$ cat src/rtl/fifo_pkg.sv
// Shared FIFO definitions: read-mode constants common to the FIFO family
// and a constant-evaluable ceil(log2) helper for sizing.
package fifo_pkg;

  // Read-mode selectors, shared with the async FIFO family
  localparam int FIFO_STD  = 0;
  localparam int FIFO_FWFT = 1;

  // Ceiling log2; returns 0 for inputs of 0 or 1
  function automatic int clog2(input int value);
    int v;
    int r;
    v = value - 1;
    r = 0;
    while (v > 0) begin
      v = v >> 1;
      r = r + 1;
    end
    return r;
  endfunction

endpackage

$ cat src/rtl/fifo_mem_dp.sv
// Simple dual-port storage: one synchronous write port and one asynchronous
// read port. The array is never reset; occupancy tracking lives in the parent.
module fifo_mem_dp
  import fifo_pkg::*;
#(
  parameter int DATA_WIDTH = 8,
  parameter int ADDR_WIDTH = 3
) (
  input  logic                  clk,
  input  logic                  we_i,
  input  logic [ADDR_WIDTH-1:0] waddr_i,
  input  logic [DATA_WIDTH-1:0] wdata_i,
  input  logic [ADDR_WIDTH-1:0] raddr_i,
  output logic [DATA_WIDTH-1:0] rdata_o
);

  localparam int DEPTH = 1 << ADDR_WIDTH;

  logic [DATA_WIDTH-1:0] mem_q [DEPTH];

  // Store the write word on the clock edge when the parent accepts a write
  always_ff @(posedge clk) begin
    if (we_i) begin
      mem_q[waddr_i] <= wdata_i;
    end
  end

  // Read port is combinational so FWFT can show the head word directly
  assign rdata_o = mem_q[raddr_i];

endmodule

$ cat src/rtl/sync_fifo_param.sv
// Single-clock parametrised FIFO with standard or first-word-fall-through
// read, programmable almost-full/almost-empty levels, occupancy count and
// sticky overflow/underflow flags. Pointers are binary with a wrap bit.
module sync_fifo_param
  import fifo_pkg::*;
#(
  parameter int DATA_WIDTH = 8,
  parameter int ADDR_WIDTH = 3,
  parameter int FWFT       = FIFO_STD,
  parameter int AF_THRESH  = (1 << ADDR_WIDTH) - 2,
  parameter int AE_THRESH  = 1
) (
  input  logic                  clk,
  input  logic                  rst,
  input  logic                  wr_en,
  input  logic [DATA_WIDTH-1:0] wr_data,
  input  logic                  rd_en,
  output logic [DATA_WIDTH-1:0] rd_data,
  output logic                  full,
  output logic                  empty,
  output logic                  almost_full,
  output logic                  almost_empty,
  output logic [ADDR_WIDTH:0]   count,
  output logic                  overflow,
  output logic                  underflow,
  input  logic                  clr_err
);

  localparam int DEPTH = 1 << ADDR_WIDTH;
  localparam int PTR_W = ADDR_WIDTH + 1;

  // Thresholds narrowed to the count width; legal ranges fit in PTR_W bits
  localparam logic [PTR_W-1:0] AF_LVL = AF_THRESH[PTR_W-1:0];
  localparam logic [PTR_W-1:0] AE_LVL = AE_THRESH[PTR_W-1:0];

  // Reject illegal configurations while elaborating
  if (ADDR_WIDTH < 1 || clog2(DEPTH) != ADDR_WIDTH) begin : g_bad_aw
    $error("sync_fifo_param: ADDR_WIDTH must be >= 1");
  end
  if (AF_THRESH < 1 || AF_THRESH > DEPTH) begin : g_bad_af
    $error("sync_fifo_param: AF_THRESH must lie in 1..DEPTH");
  end
  if (AE_THRESH < 0 || AE_THRESH > DEPTH - 1) begin : g_bad_ae
    $error("sync_fifo_param: AE_THRESH must lie in 0..DEPTH-1");
  end
  if (FWFT != FIFO_STD && FWFT != FIFO_FWFT) begin : g_bad_mode
    $error("sync_fifo_param: FWFT must be 0 or 1");
  end

  logic [PTR_W-1:0]      wr_ptr_q, wr_ptr_d;
  logic [PTR_W-1:0]      rd_ptr_q, rd_ptr_d;
  logic [PTR_W-1:0]      count_q,  count_d;
  logic                  overflow_q,  overflow_d;
  logic                  underflow_q, underflow_d;
  logic                  wr_acc, rd_acc;
  logic [DATA_WIDTH-1:0] mem_rdata;

  // Status is derived from registered state only, never from wr_en/rd_en
  assign empty = (wr_ptr_q == rd_ptr_q);
  assign full  = (wr_ptr_q[ADDR_WIDTH] != rd_ptr_q[ADDR_WIDTH]) &&
                 (wr_ptr_q[ADDR_WIDTH-1:0] == rd_ptr_q[ADDR_WIDTH-1:0]);

  assign almost_full  = (count_q >= AF_LVL);
  assign almost_empty = (count_q <= AE_LVL);
  assign count        = count_q;
  assign overflow     = overflow_q;
  assign underflow    = underflow_q;

  // Acceptance uses pre-edge full/empty, so a same-cycle partner op never rescues a dropped one
  assign wr_acc = wr_en && !full;
  assign rd_acc = rd_en && !empty;

  // Next-state for pointers, occupancy and sticky error flags
  always_comb begin
    wr_ptr_d = wr_ptr_q;
    rd_ptr_d = rd_ptr_q;
    count_d  = count_q;
    if (wr_acc) begin
      wr_ptr_d = wr_ptr_q + PTR_W'(1);
    end
    if (rd_acc) begin
      rd_ptr_d = rd_ptr_q + PTR_W'(1);
    end
    case ({wr_acc, rd_acc})
      2'b10:   count_d = count_q + PTR_W'(1);
      2'b01:   count_d = count_q - PTR_W'(1);
      default: count_d = count_q;
    endcase
    // A new error event outranks a clear in the same cycle
    overflow_d  = (overflow_q  && !clr_err) || (wr_en && full);
    underflow_d = (underflow_q && !clr_err) || (rd_en && empty);
  end

  // Controller state; async reset discards all contents at once
  always_ff @(posedge clk or posedge rst) begin
    if (rst) begin
      wr_ptr_q    <= '0;
      rd_ptr_q    <= '0;
      count_q     <= '0;
      overflow_q  <= 1'b0;
      underflow_q <= 1'b0;
    end else begin
      wr_ptr_q    <= wr_ptr_d;
      rd_ptr_q    <= rd_ptr_d;
      count_q     <= count_d;
      overflow_q  <= overflow_d;
      underflow_q <= underflow_d;
    end
  end

  fifo_mem_dp #(
    .DATA_WIDTH (DATA_WIDTH),
    .ADDR_WIDTH (ADDR_WIDTH)
  ) u_mem (
    .clk     (clk),
    .we_i    (wr_acc),
    .waddr_i (wr_ptr_q[ADDR_WIDTH-1:0]),
    .wdata_i (wr_data),
    .raddr_i (rd_ptr_q[ADDR_WIDTH-1:0]),
    .rdata_o (mem_rdata)
  );

  if (FWFT == FIFO_FWFT) begin : g_fwft
    // Head word is shown directly; meaningful only while not empty
    assign rd_data = mem_rdata;
  end else begin : g_std
    logic [DATA_WIDTH-1:0] rd_data_q;

    // Capture the head word on an accepted read, hold otherwise
    always_ff @(posedge clk or posedge rst) begin
      if (rst) begin
        rd_data_q <= '0;
      end else if (rd_acc) begin
        rd_data_q <= mem_rdata;
      end
    end

    assign rd_data = rd_data_q;
  end

endmodule

$ cat config.mk
export PLATFORM = asap7
export DESIGN_NAME = sync_fifo_param
export DESIGN_NICKNAME = d
export VERILOG_FILES = /design/src/rtl/fifo_pkg.sv /design/src/rtl/fifo_mem_dp.sv /design/src/rtl/sync_fifo_param.sv
export SDC_FILE = /design/constraint.sdc
export NUM_CORES = 1
export LEC_CHECK = 0
export ABC_CLOCK_PERIOD_IN_PS = 266
export CORE_AREA = 1.2 1.2 12 12.2
export CORNER = TC
export CTS_CLUSTER_DIAMETER = 40
export DETAILED_ROUTE_END_ITERATION = 8
export DIE_AREA = 0 0 13.2 13.4
export DONT_BUFFER_PORTS = 1
export PLACE_DENSITY = 0.74
export REMOVE_ABC_BUFFERS = 1
export SLEW_MARGIN = 15
export SYNTH_ARGS = -nofsm -noshare
export SYNTH_HDL_FRONTEND = slang
export SYNTH_SLANG_ARGS = --single-unit
$ cat constraint.sdc
# times in ps, capacitances in fF
create_clock -name clk -period 266 [get_ports clk]
set_input_delay 53.2 -clock clk [delete_from_list [all_inputs] [get_ports clk]]
set_output_delay 53.2 -clock clk [all_outputs]
set_load 1 [all_outputs]
Yosys cells after proc, flatten, opt, wreduce, memory -nomap -nowiden
Memories as Yosys holds them, arrays and structs flattened. A register that Yosys moved wholly into a read port is not among the register bits. Index checks and enable logic that the tools add are counted.

$add $sub $neg: 4. $lt $le $gt $ge: 2. Equal/unequal tests: 5. Mux-type cells: 3. Reduce and logical (&&, ||, !) cells: 13.

Operators by type and width (number): adder 4 x 1 -> 4 bit, second input constant (3); case mux 4 bit (2 select lines) (1); logical AND 1 bit (7); equality test 4 bit (1); greater-or-equal comparator 4 x 3 -> 1 bit, second input constant (1); less-or-equal comparator 4 x 1 -> 1 bit, second input constant (1); subtractor 4 x 1 -> 4 bit, second input constant (1); equality test 3 bit (1); logical NOT 1 bit (3); equality test 2 x 1 -> 1 bit, second input constant (1); equality test 2 bit, second input constant (1); logical OR 1 bit (2); 2-to-1 mux 1 bit (2); nonzero test 2 bit (1); != test 1 bit (1).

Register bits: 14. RAM bits: 64. Input port bits: 13. Output and inout port bits: 18. Word-level logic and storage cells: 33. Memories: 1.

Memory list: u_mem.mem_q (depth 8, bits a word 8, read ports 1, clocked after memory_dff 1, write ports 1, RTL line fifo_mem_dp.sv:19) `logic [DATA_WIDTH-1:0] mem_q [DEPTH];`.

Longest topological paths before layout
Gate-level depths: netlist of run 1.

Depth after elaboration: 6. Gate-level depth with buffers: 10. Depth with buffers taken out: 6.

Hierarchy
Synthesis of run 1 repeated with hierarchy kept, for this count alone.

Cell total of the unflattened synthesis: 445. Area total of the unflattened synthesis: 60.478 sq um.

Modules (own cells, without submodules): fifo_mem_dp (instances 1, cells an instance 337, area an instance 43.988 sq um, sequential area each 18.662 sq um); sync_fifo_param (instances 1, cells an instance 108, area an instance 16.490 sq um, sequential area each 8.340 sq um).

Worst setup path before layout of run 1
Ideal clock, no wire load.

Kind: register -> register. Start point: register wr_ptr_q[2]. End point: memory u_mem.mem_q[3][6]. Library setup time: 17.8 ps. Arrival: 282.0 ps. Required time: 248.2 ps. Slack: -33.8 ps. Stages on the path, launching flop included: 11. Buffers on the path: 4. Period minus slack after synthesis: 299.8 ps. Cell sequence: DFFASRHQNx1 > BUFx6f > XOR2x1 > OR4x1 > BUFx6f > INVx8 > OR5x1 > BUFx6f > BUFx12f > NAND2x1 > OA21x2.

Cells in the longest elaborated chain, start to end: 6.

Ends and longest elaborated chain: start, declared (RTL line sync_fifo_param.sv:50) `logic [PTR_W-1:0] wr_ptr_q, wr_ptr_d;`; start signal, assigned (RTL line sync_fifo_param.sv:103) `wr_ptr_q <= wr_ptr_d;`; equality test 3 bit (RTL line sync_fifo_param.sv:61) `(wr_ptr_q[ADDR_WIDTH-1:0] == rd_ptr_q[ADDR_WIDTH-1:0]);`; logical AND 1 bit (RTL line sync_fifo_param.sv:60) `assign full = (wr_ptr_q[ADDR_WIDTH] != rd_ptr_q[ADDR_WIDTH]) &&`; named net full (RTL line sync_fifo_param.sv:19) `output logic full,`; logical NOT 1 bit (RTL line sync_fifo_param.sv:70) `assign wr_acc = wr_en && !full;`; logical AND 1 bit (RTL line sync_fifo_param.sv:70); 2-to-1 mux 1 bit (RTL line fifo_mem_dp.sv:23) `if (we_i) begin`; 2-to-1 mux 1 bit (implied by the code) (RTL line fifo_mem_dp.sv:24) `mem_q[waddr_i] <= wdata_i;`; end, declared (RTL line fifo_mem_dp.sv:19).

The timed path passes the listed nets, and every way through them passes these cells.

Worst setup path in the final report of run 1
Start point: register rd_ptr_q[0]. End point: output port full.

Cells in the longest elaborated chain, start to end: 2.

Ends and longest elaborated chain: start, declared (RTL line sync_fifo_param.sv:51) `logic [PTR_W-1:0] rd_ptr_q, rd_ptr_d;`; start signal, assigned (RTL line sync_fifo_param.sv:104) `rd_ptr_q <= rd_ptr_d;`; equality test 3 bit (RTL line sync_fifo_param.sv:61); logical AND 1 bit (RTL line sync_fifo_param.sv:60); end, declared (RTL line sync_fifo_param.sv:19).

No other way between the ends.

==> impl_metrics.tcl, run 1 <==
set metrics [dict create \
    status "finished, violations left" \
    violations "setup timing" \
    p_comb_frac 0.514 \
    switchingPower_uw 860 \
    clk_latency_ps 65 \
    post-route-util 0.623 \
    synth_cells 458 \
    synth_warnings 1 \
    dieArea_um2 177 \
    vias 4179 \
    drtAntennaViolNets 0 \
    layout-drive-gt1-share 0.371 \
    pwr-share-seq 0.377 \
    viasPerCell 7.00 \
    drv_cap 0 \
    final_common_cell "DFFHQNx1" \
    first_iter_violations 131 \
    layoutNonFillerInstCount 597 \
    crit_type "reg -> out" \
    clockRootBuffer "BUFx4" \
    dpl.hpwl_um 723 \
    crit_fanout 2 \
    cts_made_buffers 9 \
    whs_ps 6.32 \
    dr.pass1.iters 4 \
    setup_ws_ps -53.1 \
    port_buffers 0 \
    initial_core_util 0.535 \
    clkPwrFrac 0.109 \
    htree_num_levels 3 \
    synth-main-ff-cell "DFFHQNx1" \
    p_int_mw 1.53 \
    cp.required_ps 213 \
    grt_first_pass_wirelength_um 1960 \
    fin_crit_sh 1.20 \
    worstPathArrival_ps 266 \
    syn_to_final_growth_pct 16.6 \
    finalPower_mw 2.39 \
    clkTransAtPathRegs_ps 28 \
    syn_area_um2 62.0 \
    synth-async-reset-ratio 0.256 \
    grt_max_degree 68 \
    avgSynthCellArea_um2 0.135 \
    clock_skew_ps 4.07 \
    cts_tree "done" \
    drc 0 \
    grtUsageTotal 0.0867 \
    pre_cts_slack_ps -23.7 \
    ys_types 33 \
    power.leakage_nw 57.8 \
    coreArea_um2 116 \
    mostFrequentLayoutCells "DFFHQNx1 (64), INVx1 (56), AO21x1 (42)" \
    multi_input_area_um2 31.5 \
    nets 525 \
    n_antenna_cell 0 \
    cts_buffer_depth 2 \
    switching_share 0.360 \
    grt.overflow.total 0 \
    fill_cells 571 \
    gp_congestion 0.542 \
    seq_area_um2 27.0 \
    grt_pass1_vias 3857 \
    hold_class "in -> reg" \
    hold_viol_final 0 \
    drt_wl_total_um 1280 \
    cts_sinks 86 \
    yosysSeqAreaShare 0.435 \
    setup_viol 85 \
    rsz0062_at_grt "true" \
    slew_violations 0 \
    io_pins 31 \
    die_y_um 13.4 \
    worst_setup_path_start_kind "register" \
    peakVddDrop_v 0.0141 \
    die_w_um 13.2 \
    num_rows 40 \
    relSlewSlack 0.370 \
    min_period_ps 319 \
    post_drt_wl_per_cell_um 2.15 \
    synth-seq-cells 86 \
    crit_path_end_kind "output pin" \
    place_inst 547 \
    power-per-cell-area_nw_per_um2 33000 \
    tightest_slew_ps 202 \
    max_freq_mhz 3130 \
]
logic make-up (layout without fill, tap and decap cells):
family,after synthesis,count (layout),synth area share
buffers and inverters,94,128,0.100
XOR/XNOR,19,19,0.0501
other,1,22,0.000705
AO/OA/AOI/OAI,114,114,0.192
AND/OR/NAND/NOR,144,148,0.222
flip-flops,86,86,0.435
cell type report:
type	instances	area share
Multi-Input combinational cell	281	0.435
Sequential cell	86	0.373
Timing Repair Buffer	54	0.0828
Inverter	58	0.0367
Tap cell	80	0.0322
Clock buffer	11	0.0204
Tie cell	22	0.0133
Clock inverter	5	0.00645
through the flow:
step                      instance area, µm²  setup TNS [ps]
final                                   72.3           -2902
after detailed placement                64.5           -1201
after global routing                    72.3           -3463
after global placement                  64.5           -1022
after CTS                               69.8           -2255
after floorplan                         59.4          -22790
sequential cells by signal, summed over array words and instances (netlist names):
signal	count
count	4
overflow	1
rd_data	8
rd_ptr_q	4
u_mem.mem_q	64
underflow	1
wr_ptr_q	4
synth_stat cells, types with 2 or more instances:
| cell | n | area, µm² |
|---|---|---|
| AND2x2 | 2 | 0.175 |
| AND3x1 | 10 | 0.875 |
| AND5x2 | 5 | 1.46 |
| AO21x1 | 42 | 3.67 |
| BUFx12f | 2 | 0.525 |
| BUFx2 | 21 | 1.53 |
| BUFx3 | 6 | 0.525 |
| BUFx6f | 6 | 0.875 |
| DFFASRHQNx1 | 22 | 8.34 |
| DFFHQNx1 | 64 | 18.7 |
| INVx1 | 56 | 2.45 |
| NAND2x1 | 65 | 5.69 |
| NOR2x1 | 34 | 2.97 |
| OA211x2 | 33 | 3.85 |
| OA21x2 | 26 | 2.65 |
| OAI21x1 | 8 | 0.933 |
| OAI22x1 | 2 | 0.292 |
| OR3x1 | 20 | 1.75 |
| OR4x1 | 4 | 0.408 |
| OR5x1 | 2 | 0.233 |
| XNOR2x2 | 13 | 2.08 |
| XOR2x1 | 3 | 0.525 |
| XOR2x2 | 2 | 0.321 |
timing repair:
item                                    in CTS  in global routing
gates cloned                                 6                  3
hold buffers                                11                  0
endpoints found under the setup margin      83                 85
resized for setup                           21                 37
endpoints found under the hold margin       65                  0
pin swaps                                   17                 21
setup buffers                               12                  5
worst paths after layout:
check                             startpoint           endpoint  slack (ps)  cells after the start
max                              rd_ptr_q[0]               full         -53                      5
max in group asynchronous                rst        wr_ptr_q[0]         213                      1
max reg2reg                      rd_ptr_q[0]  u_mem.mem_q[2][5]         -48                      9
min                                    wr_en           overflow           6                      2
min in group asynchronous                rst           count[2]          18                      1
min reg2reg                u_mem.mem_q[1][4]  u_mem.mem_q[1][4]          51                      1
power groups by stage:
stage	combinational, mW	sequential, mW	clock (mW)
3_3_place_gp	1.05	0.894	0
2_1_floorplan	0.822	0.960	0
3_5_place_dp	1.06	0.896	0
6_report	1.23	0.899	0.260
5_1_grt	1.28	0.911	0.271
4_1_cts	1.16	0.882	0.260
metal layers:
metal / track usage / part of all wire / wire length, µm
M3: 0.181 / 0.50 / 645
M2: 0.200 / 0.39 / 498
M5: 0.0192 / 0.015 / 19
M6: 0 / 0 / 0
M7: 0 / 0 / 0
M4: 0.0199 / 0.092 / 118
critical path: stages, from the launching register on:
cell and delay (ps):
DFFASRHQNx1 74, XOR2x1 34, OR4x1 45, BUFx6f 24, INVx8 7, BUFx6f 15
Power figures use the tool's default switching activity.
==> inputs of run 2 (changes only) <==
ABC_CLOCK_PERIOD_IN_PS = 280   (was 266)
clock period = 280 ps   (was 266 ps; I/O delays follow)
==> impl_metrics.tcl, run 2 (synthesis gave the netlist of run 1 again) <==
set metrics [dict create \
    slew_violations 0 \
    power.leakage_nw 57.7 \
    initial_core_util 0.535 \
    finalSetupTns_ps -1527 \
    crit_buf_inv 3 \
    hold_viol_final 0 \
    crit_path_frequent_cell "BUFx6f" \
    cts_tree "done" \
    layout-drive-gt1-share 0.358 \
    syn_to_final_growth_pct 17.3 \
    largest_reg_flops 64 \
    cts_buffer_depth 2 \
    grtUsageTotal 0.0868 \
    clkTransAtPathRegs_ps 28 \
    clockRootBuffer "BUFx4" \
    dpl.hpwl_um 712 \
    setup_viol 71 \
    dr.pass1.iters 4 \
    whs_ps 9.21 \
    drc 0 \
    worstPathArrival_ps 262 \
    power-per-cell-area_nw_per_um2 31500 \
    n_antenna_cell 0 \
    clk_latency_ps 64 \
    io_pins 31 \
    cpPeakStageDelay_ps 65 \
    num_rows 40 \
    crit_path_end_kind "output pin" \
    drt_wl_total_um 1280 \
    viasPerCell 6.91 \
    hold_class "in -> reg" \
    htree_num_levels 3 \
    setup_ws_ps -38.0 \
    crit_type "reg -> out" \
    dpl_cell_area_um2 64.5 \
    clock_skew_ps 3.95 \
    post_drt_wl_per_cell_um 2.14 \
    stdcell_area_um2 72.8 \
    crit_chain "XNOR2x2, OR4x1, BUFx6f, INVx8, BUFx6f" \
    dieArea_um2 177 \
    gp_congestion 0.538 \
    cp_top_family "flip-flops" \
    layoutNonFillerInstCount 600 \
    status "finished, violations left" \
    violations "setup timing" \
    relSlewSlack 0.356 \
    peakVddDrop_v 0.0154 \
    grt_pass1_vias 3770 \
    post-route-util 0.627 \
    first_iter_violations 129 \
    rsz0062_at_grt "true" \
    crit_slowest_cell "DFFASRHQNx1" \
    crit_fanout 2 \
    drv_cap 0 \
    die_y_um 13.4 \
    mostFrequentLayoutCells "DFFHQNx1 (64), INVx1 (56), NAND2x1 (44)" \
    place_inst 547 \
    tightest_slew_ps 206 \
    grt_first_pass_wirelength_um 1940 \
    die_w_um 13.2 \
    top_register "u_mem.mem_q" \
    worst_setup_path_start_kind "register" \
    cp.required_ps 224 \
    pre_cts_slack_ps -8.44 \
    grt_max_degree 68 \
    fin_crit_sh 1.14 \
    cts_made_buffers 9 \
    vias 4148 \
    grt.overflow.total 0 \
    nets 528 \
    min_period_ps 318 \
    finalPower_mw 2.29 \
    coreArea_um2 116 \
    drtAntennaViolNets 0 \
    cts_sinks 86 \
    port_buffers 0 \
    final_common_cell "DFFHQNx1" \
    max_freq_mhz 3140 \
]
-- run 2: cell count changes in the layout (fill, tap and decap cells not counted), moves of 3 or more --
cell / delta
BUFx3: +4
BUFx10: +3
AND5x1: -3
NAND2x1: +6
NOR2x1: +6
NOR2x2: -6
NAND2x2: -6
AND5x2: +4
-- run 2: layout make-up --
type                       instances  area [µm²]
timing repair buffer              56        6.01
clock buffer                      14        2.08
inverter                          58        2.65
sequential                        86        27.0
fill                             591        43.3
tap                               80        2.33
tie                               22       0.962
clock inverter                     2       0.175
multi-input combinational        282        31.6
-- run 2: worst paths after layout --
check                             startpoint                 to  slack [ps]  depth (start not counted)
max                              rd_ptr_q[3]               full         -38                          5
min                                    rd_en         rd_data[5]           9                          2
max reg2reg                      rd_ptr_q[3]  u_mem.mem_q[6][2]         -34                          8
min reg2reg                u_mem.mem_q[1][7]  u_mem.mem_q[1][7]          51                          1
max in group asynchronous                rst        rd_ptr_q[0]         223                          1
min in group asynchronous                rst         rd_data[5]          19                          1
-- run 2: what timing repair did --
action                                  4_1_cts  5_1_grt
pin swaps                                    14       34
setup buffers                                 7       12
resized for setup                            11       37
endpoints found under the setup margin       55       81
gates cloned                                  6        2
endpoints found under the hold margin        65        0
hold buffers                                 12        0
-- run 2: power breakdown --
part | switching (mW) | total (mW) | internal, mW
Sequential | 0.152 | 0.845 | 0.693
Clock | 0.129 | 0.277 | 0.148
Combinational | 0.523 | 1.17 | 0.646
Total | 0.804 | 2.29 | 1.49
-- run 2: layer usage --
metal  part of all wire  wire length, µm  vias up  track usage
M7                    0                0        -            0
M6                    0                0        0            0
M5                0.016               21        0       0.0219
M4                 0.11              140       23       0.0289
M3                 0.50              640      245        0.176
M2                 0.37              481     2280        0.195
M1                    -                -     1600            -
==> inputs of run 3 (changes only) <==
ABC_CLOCK_PERIOD_IN_PS = 290   (was 280)
clock period = 290 ps   (was 280 ps; I/O delays follow)
==> impl_metrics.tcl, run 3 (synthesis gave the netlist of run 1 again) <==
set metrics [dict create \
    status "finished, violations left" \
    violations "setup timing" \
    htree_num_levels 3 \
    wl_m2_um 476 \
    mostFrequentLayoutCells "DFFHQNx1 (64), INVx1 (56), NAND2x1 (45)" \
    viasPerCell 7.06 \
    layout-drive-gt1-share 0.334 \
    drc 0 \
    worst_setup_path_start_kind "register" \
    setup_ws_ps -22.2 \
    crit_path_end_kind "output pin" \
    hold_class "in -> reg" \
    grt_first_pass_wirelength_um 1900 \
    max_freq_mhz 3200 \
    final_common_cell "DFFHQNx1" \
    syn_to_final_growth_pct 14.0 \
    post-route-util 0.609 \
    tightest_slew_ps 208 \
    grt_max_degree 68 \
    port_buffers 0 \
    first_iter_violations 132 \
    clockRootBuffer "BUFx4" \
    wl_m4_um 144 \
    coreArea_um2 116 \
    initial_core_util 0.535 \
    dr_wl_m3_um 618 \
    layoutNonFillerInstCount 589 \
    cts_made_buffers 9 \
    pre_cts_slack_ps -1.74 \
    nets 517 \
    r2r_cells 8 \
    worstPathArrival_ps 254 \
    peakVddDrop_v 0.0124 \
    relSlewSlack 0.349 \
    die_y_um 13.4 \
    grt.overflow.total 0 \
    dpl.hpwl_um 705 \
    cts_tree "done" \
    grt_pass1_vias 3680 \
    clock_skew_ps 3.86 \
    clkTransAtPathRegs_ps 26 \
    min_period_ps 312 \
    dieArea_um2 177 \
    reg2reg_setup_slack_ps -17 \
    crit_type "reg -> out" \
    hold_start "clr_err" \
    drt_wl_total_um 1270 \
    rsz0062_at_grt "true" \
    largest_reg_flops 64 \
    post_drt_wl_per_cell_um 2.15 \
    cts_buffer_depth 2 \
    vias 4158 \
    slew_violations 0 \
    min_path_cells 3 \
    clk_latency_ps 64 \
    dr.pass1.iters 4 \
    num_rows 40 \
    crit_fanout 3 \
    whs_ps 17.7 \
    n_antenna_cell 0 \
    cp.required_ps 232 \
    timing.rr.start "wr_ptr_q[2]" \
    place_inst 544 \
    drv_cap 0 \
    regToRegEndpoint "u_mem.mem_q[4][6]" \
    hold_end "underflow" \
    hold_viol_final 0 \
    grtUsageTotal 0.0852 \
    crit_start "wr_ptr_q[3]" \
    cts_sinks 86 \
    fin_crit_sh 1.08 \
    top_register "u_mem.mem_q" \
    die_w_um 13.2 \
    power.leakage_nw 54.9 \
    setup_viol 34 \
    io_pins 31 \
    drtAntennaViolNets 0 \
    gp_congestion 0.537 \
    power-per-cell-area_nw_per_um2 30200 \
]
==> run 3: where the power goes <==
| group | total [mW] | switching, mW | internal, mW |
|---|---|---|---|
| Sequential | 0.817 | 0.148 | 0.669 |
| Combinational | 1.08 | 0.489 | 0.587 |
| Clock | 0.244 | 0.119 | 0.125 |
==> run 3: routing by layer <==
layer	track usage	up-vias	part of all wire
M4	0.0287	25	0.11
M3	0.168	264	0.49
M2	0.193	2292	0.38
M7	0	-	0
M6	0	0	0
M1	-	1577	-
M5	0.0263	0	0.021
==> run 3: stage by stage <==
stage                     power [mW]  TNS (ps)  instance area, µm²
after global placement          1.77         0                64.0
after floorplan                 1.63    -20688                59.4
after global routing            2.21      -754                70.7
final                           2.14      -311                70.7
after CTS                       2.08      -179                68.5
after detailed placement        1.78     -8.23                64.0
==> run 3: timing repair <==
action | CTS | global route
pin swaps | 15 | 26
hold buffers | 12 | 0
setup buffers | 7 | 7
endpoints found under the setup margin | 47 | 68
endpoints found under the hold margin | 65 | 0
gates resized for setup | 8 | 30
gates cloned | 4 | 3
==> run 3: cell type report <==
class	count	area, µm²
Fill cell	580	45.4
Tie cell	22	0.962
Multi-Input combinational cell	281	30.8
Inverter	58	2.65
Timing Repair Buffer	46	4.90
Sequential cell	86	27.0
Clock buffer	15	1.94
Tap cell	80	2.33
Clock inverter	1	0.0729
==> run 3: worst max-delay path: stages (launching register included) <==
cell and delay [ps]:
DFFASRHQNx1 68, BUFx3 26, XOR2x2 26, OR4x1 39, INVx2 13, BUFx6f 18
==> run 3: how the worst max path moves through the flow <==
stage | to | slack [ps] | cells after the start
3_3_place_gp | u_mem.mem_q[0][4] | 1 | 6
6_report | empty | -22 | 5
5_1_grt | full | -33 | 4
3_5_place_dp | u_mem.mem_q[1][7] | -2 | 6
4_1_cts | empty | -23 | 5
2_1_floorplan | u_mem.mem_q[3][0] | -287 | 6
